**src/rtl/neuron_mac_sequencer.sv**
```systemverilog
// Single-neuron dot-product sequencer: streams weight/activation pairs from two
// 1-cycle-latency memories, accumulates signed fixed-point products, then biases, saturates and ReLUs.
module neuron_mac_sequencer #(
    parameter int DATA_WIDTH  = 32,
    parameter int NUM_WEIGHTS = 10,
    parameter int FRAC_BITS   = 16,
    parameter int RELU_EN     = 1,
    localparam int AW = (NUM_WEIGHTS > 1) ? $clog2(NUM_WEIGHTS) : 1
) (
    input  logic                  clk,
    input  logic                  rst,
    input  logic                  start,
    output logic                  busy,
    output logic [AW-1:0]         rom_addr,
    output logic [AW-1:0]         act_addr,
    input  logic [DATA_WIDTH-1:0] weight_in,
    input  logic [DATA_WIDTH-1:0] act_in,
    input  logic [DATA_WIDTH-1:0] bias,
    output logic [DATA_WIDTH-1:0] result,
    output logic                  result_valid,
    input  logic                  result_ready
);

    localparam int PW    = 2 * DATA_WIDTH;
    localparam int ACC_W = PW + $clog2(NUM_WEIGHTS) + 1;
    localparam int TW    = ACC_W + 1;
    localparam logic [AW-1:0] LAST_IDX = AW'(NUM_WEIGHTS - 1);
    localparam logic signed [TW-1:0] SAT_MAX = {{(TW-DATA_WIDTH+1){1'b0}}, {(DATA_WIDTH-1){1'b1}}};
    localparam logic signed [TW-1:0] SAT_MIN = {{(TW-DATA_WIDTH+1){1'b1}}, {(DATA_WIDTH-1){1'b0}}};

    typedef enum logic [2:0] {
        IDLE  = 3'd0,
        FETCH = 3'd1,
        DRAIN = 3'd2,
        BIAS  = 3'd3,
        OUT   = 3'd4
    } state_t;

    state_t                   state_r;
    state_t                   next_state_s;
    logic [AW-1:0]            idx_r;
    logic                     data_vld_r;
    logic signed [ACC_W-1:0]  acc_r;
    logic [DATA_WIDTH-1:0]    result_r;
    logic                     valid_r;
    logic                     busy_r;
    logic                     acc_clr_s;
    logic                     idx_inc_s;
    logic                     load_s;
    logic                     accept_s;
    logic                     handshake_s;
    logic signed [PW-1:0]     prod_s;
    logic signed [ACC_W-1:0]  shifted_s;
    logic signed [TW-1:0]     tmp_s;

    function automatic logic [DATA_WIDTH-1:0] sat_relu(input logic signed [TW-1:0] v);
        logic [DATA_WIDTH-1:0] s;
        if (v > SAT_MAX) begin
            s = SAT_MAX[DATA_WIDTH-1:0];
        end else if (v < SAT_MIN) begin
            s = SAT_MIN[DATA_WIDTH-1:0];
        end else begin
            s = v[DATA_WIDTH-1:0];
        end
        if ((RELU_EN != 0) && s[DATA_WIDTH-1]) begin
            s = {DATA_WIDTH{1'b0}};
        end
        return s;
    endfunction

    assign prod_s    = $signed(weight_in) * $signed(act_in);
    assign shifted_s = acc_r >>> FRAC_BITS;
    assign tmp_s     = {shifted_s[ACC_W-1], shifted_s} + {{(TW-DATA_WIDTH){bias[DATA_WIDTH-1]}}, bias};

    // State register
    always_ff @(posedge clk or negedge rst) begin
        if (!rst) begin
            state_r <= IDLE;
        end else begin
            state_r <= next_state_s;
        end
    end

    // Next-state logic
    always_comb begin
        next_state_s = state_r;
        case (state_r)
            IDLE: begin
                if (start) next_state_s = FETCH;
                else       next_state_s = IDLE;
            end
            FETCH: begin
                if (idx_r == LAST_IDX) next_state_s = DRAIN;
                else                   next_state_s = FETCH;
            end
            DRAIN:   next_state_s = BIAS;
            BIAS:    next_state_s = OUT;
            OUT: begin
                if (result_ready) next_state_s = IDLE;
                else              next_state_s = OUT;
            end
            default: next_state_s = IDLE;
        endcase
    end

    // Datapath control strobes decoded from the current state
    always_comb begin
        acc_clr_s   = 1'b0;
        idx_inc_s   = 1'b0;
        load_s      = 1'b0;
        accept_s    = 1'b0;
        handshake_s = 1'b0;
        case (state_r)
            IDLE: begin
                acc_clr_s = 1'b1;
                accept_s  = start;
            end
            FETCH: begin
                if (idx_r != LAST_IDX) idx_inc_s = 1'b1;
                else                   idx_inc_s = 1'b0;
            end
            DRAIN:   acc_clr_s = 1'b0;
            BIAS:    load_s = 1'b1;
            OUT:     handshake_s = result_ready && valid_r;
            default: acc_clr_s = 1'b1;
        endcase
    end

    // Address counter; data for an address arrives one cycle later, hence data_vld_r
    always_ff @(posedge clk or negedge rst) begin
        if (!rst) begin
            idx_r      <= {AW{1'b0}};
            data_vld_r <= 1'b0;
        end else begin
            data_vld_r <= (state_r == FETCH);
            if (state_r == IDLE) begin
                idx_r <= {AW{1'b0}};
            end else if (idx_inc_s) begin
                idx_r <= idx_r + {{(AW-1){1'b0}}, 1'b1};
            end else begin
                idx_r <= idx_r;
            end
        end
    end

    // Full-precision accumulator
    always_ff @(posedge clk or negedge rst) begin
        if (!rst) begin
            acc_r <= {ACC_W{1'b0}};
        end else if (acc_clr_s) begin
            acc_r <= {ACC_W{1'b0}};
        end else if (data_vld_r) begin
            acc_r <= acc_r + {{(ACC_W-PW){prod_s[PW-1]}}, prod_s};
        end else begin
            acc_r <= acc_r;
        end
    end

    // Result register and output handshake flags
    always_ff @(posedge clk or negedge rst) begin
        if (!rst) begin
            result_r <= {DATA_WIDTH{1'b0}};
            valid_r  <= 1'b0;
            busy_r   <= 1'b0;
        end else begin
            if (load_s) result_r <= sat_relu(tmp_s);
            else        result_r <= result_r;
            if (load_s)           valid_r <= 1'b1;
            else if (handshake_s) valid_r <= 1'b0;
            else                  valid_r <= valid_r;
            if (accept_s)         busy_r <= 1'b1;
            else if (handshake_s) busy_r <= 1'b0;
            else                  busy_r <= busy_r;
        end
    end

    assign rom_addr     = idx_r;
    assign act_addr     = idx_r;
    assign result       = result_r;
    assign result_valid = valid_r;
    assign busy         = busy_r;

endmodule

```
**config.mk**
```make
export PLATFORM = asap7
export DESIGN_NAME = neuron_mac_sequencer
export DESIGN_NICKNAME = d
export VERILOG_FILES = /design/src/rtl/neuron_mac_sequencer.sv
export SDC_FILE = /design/constraint.sdc
export NUM_CORES = 2
export LEC_CHECK = 0
export BUFFER_PORTS_ARGS = -buffer_cell BUFx2_ASAP7_75t_R
export CAP_MARGIN = 20
export CORE_UTILIZATION = 40
export CORNER = WC
export DETAILED_ROUTE_END_ITERATION = 10
export GPL_ROUTABILITY_DRIVEN = 0
export PLACE_DENSITY_LB_ADDON = 0.05
export SLEW_MARGIN = 5
export SYNTH_ARGS = -nofsm -noshare
export SYNTH_HDL_FRONTEND = slang
export SYNTH_SLANG_ARGS = --single-unit
```
**constraint.sdc**
```tcl
# times in ps, capacitances in fF
create_clock -name clk -period 2650 [get_ports clk]
set_input_delay 265 -clock clk [delete_from_list [all_inputs] [get_ports clk]]
set_output_delay 265 -clock clk [all_outputs]
set_load 2 [all_outputs]
```
==> results.yml <==
run_status:
  status: "finished clean"
floorplanning:
  io_pins: 142
  dieArea_sq_um: 2080
  core_sq_um: 1890
  initial_utilization: 0.402
  die-width_um: 45.7
  die_h_um: 45.7
  rows: 161
timing:
  max_freq_mhz: 395
  drv_slew: 0
  setup_violations: 0
  post-route-period-util: 0.956
  skew_ps: 9.19
  finalHoldViolations: 0
  max-slew-margin-rel: 0.0312
  rsz0062_at_grt: "no"
  min_period_ps: 2533
  timing.setup.tns_ps: 0
  worst_pin_slew_ps: 310
clock_tree:
  clkTransAtPathRegs_ps: 24
  cts-resized-gates: 0
  postCtsSetupBuffers: 0
  cts_sinks: 110
  clock_latency_ps: 80
  root_buffer: "BUFx16f"
  cts_tree: "built"
  hold_buffers: 0
  htreeDepth: 3
  cts_buffer_depth: 2
  cts_inserted_buffers: 9
global_route:
  grt_pass1_vias: 50686
  grt_usage: 0.110
  use_m4: 0.0105
  globalRoutem3Util: 0.227
  grt_max_degree: 54
  overflow: 0
  grt_util_m2: 0.287
  grt_pass1_wl_um: 29300
  grt_busiest_layer: "M2"
drt:
  viasPerCell: 7.08
  drtAntennaViolNets: 0
  first_pass_iters: 4
  drtIter0Drc: 1182
  drc_errors: 0
  drt_wl_total_um: 19000
  vias: 53583
  wl_m3_um: 9520
  wl_per_cell_um: 2.51
  drt-m2-wl_um: 8310
  dr_wl_m4_um: 984
yosys:
  yosysWarnings: 1
  synth.distinct_cells: 53
  synth_area_leaders: "FAx1, AND2x2, INVx1, XNOR2x2, DFFASRHQNx1"
  yosys_most_used_dff: "DFFASRHQNx1"
  synth_common_cells: "INVx1, AND2x2, FAx1"
  postSynthCellCount: 7163
  netlist_area_sq_um: 762
  avgSynthCellArea_sq_um: 0.106
  synth_top_cell_area_share: 0.275
  yosys.cell_count.top_type: "INVx1"
  synth_top_area_cell: "FAx1"
  yosysSeqAreaShare: 0.0547
  async_flop_share: 1.00
  ys_ff_latch: 110
place:
  dp_hpwl_um: 16400
  numPortBuffers: 140
worst_setup_path:
  worstSetupPathType: "in2reg"
  crit_path_top_delay_cell: "FAx1"
  worst_ep_required_time_ps: 2692
  worstPathMaxFanout: 13
  r2r_start: "acc_r[16]$_DFFE_PN0P_"
  crit_arrival_ps: 2576
  max_stage_delay_ps: 222
  rrSetupSlack_ps: 966
  crit_path_start_kind: "input pin"
  rr_worst_depth: 30
  crit_path_end_kind: "flip-flop"
  r2r_end: "result[5]$_DFFE_PN0P_"
  critPathMostFrequentCell: "FAx1"
hold_path:
  worstHoldPathType: "reg2reg"
  min_path_cells: 1
  holdPathEnd: "act_addr[1]$_DFFE_PN0P_"
  min-delay-start: "act_addr[1]$_DFFE_PN0P_"
flow_run:
  drv_cap: 0
final_layout:
  layout.nets: 8289
  diodes: 0
  fill_cells: 10619
  area_delta_synth_final_pct: 1.72
  drive_gt1_frac: 0.357
  multi_input_area_sq_um: 604
  seq_area_sq_um: 41.7
-- layer usage --
layer / part of all wire / vias up
M7: 0 / -
M6: 0 / 0
M5: 0.0091 / 0
M4: 0.052 / 94
M3: 0.50 / 2062
M2: 0.44 / 32592
M1: - / 18835
-- cell usage in the layout (no fill, tap or decap), types with 114 or more instances in the layout --
| cell type | synthesis | layout |
|---|---|---|
| INVx1 | 2046 | 2045 |
| AND2x2 | 1093 | 1093 |
| FAx1 | 1027 | 1027 |
| XNOR2x2 | 365 | 365 |
| NAND2x1 | 302 | 302 |
| BUFx2 | 348 | 216 |
| XOR2x2 | 190 | 190 |
| MAJx2 | 169 | 169 |
| AO21x1 | 167 | 167 |
| AND3x1 | 166 | 166 |
| OR2x2 | 153 | 153 |
| OR3x1 | 145 | 145 |
| OA21x2 | 139 | 139 |
| NOR2x1 | 114 | 114 |
-- worst max-delay path by stage --
stage,from,to,slack (ps)
final,act_in[5],acc_r[67]$_DFFE_PN0P_,117
after global routing,act_in[5],acc_r[67]$_DFFE_PN0P_,41
after CTS,act_in[7],acc_r[67]$_DFFE_PN0P_,115
after detailed placement,act_in[7],acc_r[67]$_DFFE_PN0P_,29
after global placement,act_in[5],acc_r[67]$_DFFE_PN0P_,58
after floorplan,weight_in[31],acc_r[67]$_DFFE_PN0P_,268
-- critical path, delay by kind of cell --
| kind | cells | cell delay (ps) |
|---|---|---|
| fa+ha+maj | 7 | 773 |
| simple gates | 10 | 583 |
| buf+inv | 7 | 342 |
| compound gates | 7 | 310 |
| xor+xnor | 4 | 288 |
-- cell families (layout without fill, tap and decap cells) --
kind of cell    count (synthesis)  count (layout)  synth area share
compound gates                735             735             0.117
xor+xnor                      563             563             0.119
fa+ha+maj                    1196            1196             0.304
buf+inv                      2410            2305             0.153
flops                         110             110            0.0547
other cells                     2             111          0.000115
simple gates                 2147            2147             0.253
-- per-stage QoR --
step	hold slack [ps]	utilization	instance area, sq um	setup WS, ps	cells
2_1_floorplan	87.8	-	767	268	7272
3_3_place_gp	92.3	0.407	770	58.2	7554
3_5_place_dp	93.0	0.407	770	29.0	7554
4_1_cts	93.1	0.409	775	115	7570
5_1_grt	97.8	0.409	775	41.3	7570
6_report	92.7	0.409	775	117	7570
-- final cells by class --
| cell class | instances | area share |
|---|---|---|
| multi-input combinational | 4641 | 0.779 |
| inverter | 2047 | 0.116 |
| sequential | 110 | 0.0538 |
| timing repair buffer | 242 | 0.0238 |
| tap | 403 | 0.0152 |
| tie | 111 | 0.00626 |
| clock buffer | 9 | 0.00493 |
| clock inverter | 7 | 0.00175 |
-- sequential cells by signal (all words and copies together) (netlist names) --
name and count:
state_r 3, busy 1, result_valid 1, data_vld_r 1, result 31, act_addr 4
acc_r 69
Power is left out: the tool's default activity adds up to more than one toggle a clock period on the data nets, which glitch-free logic cannot reach.
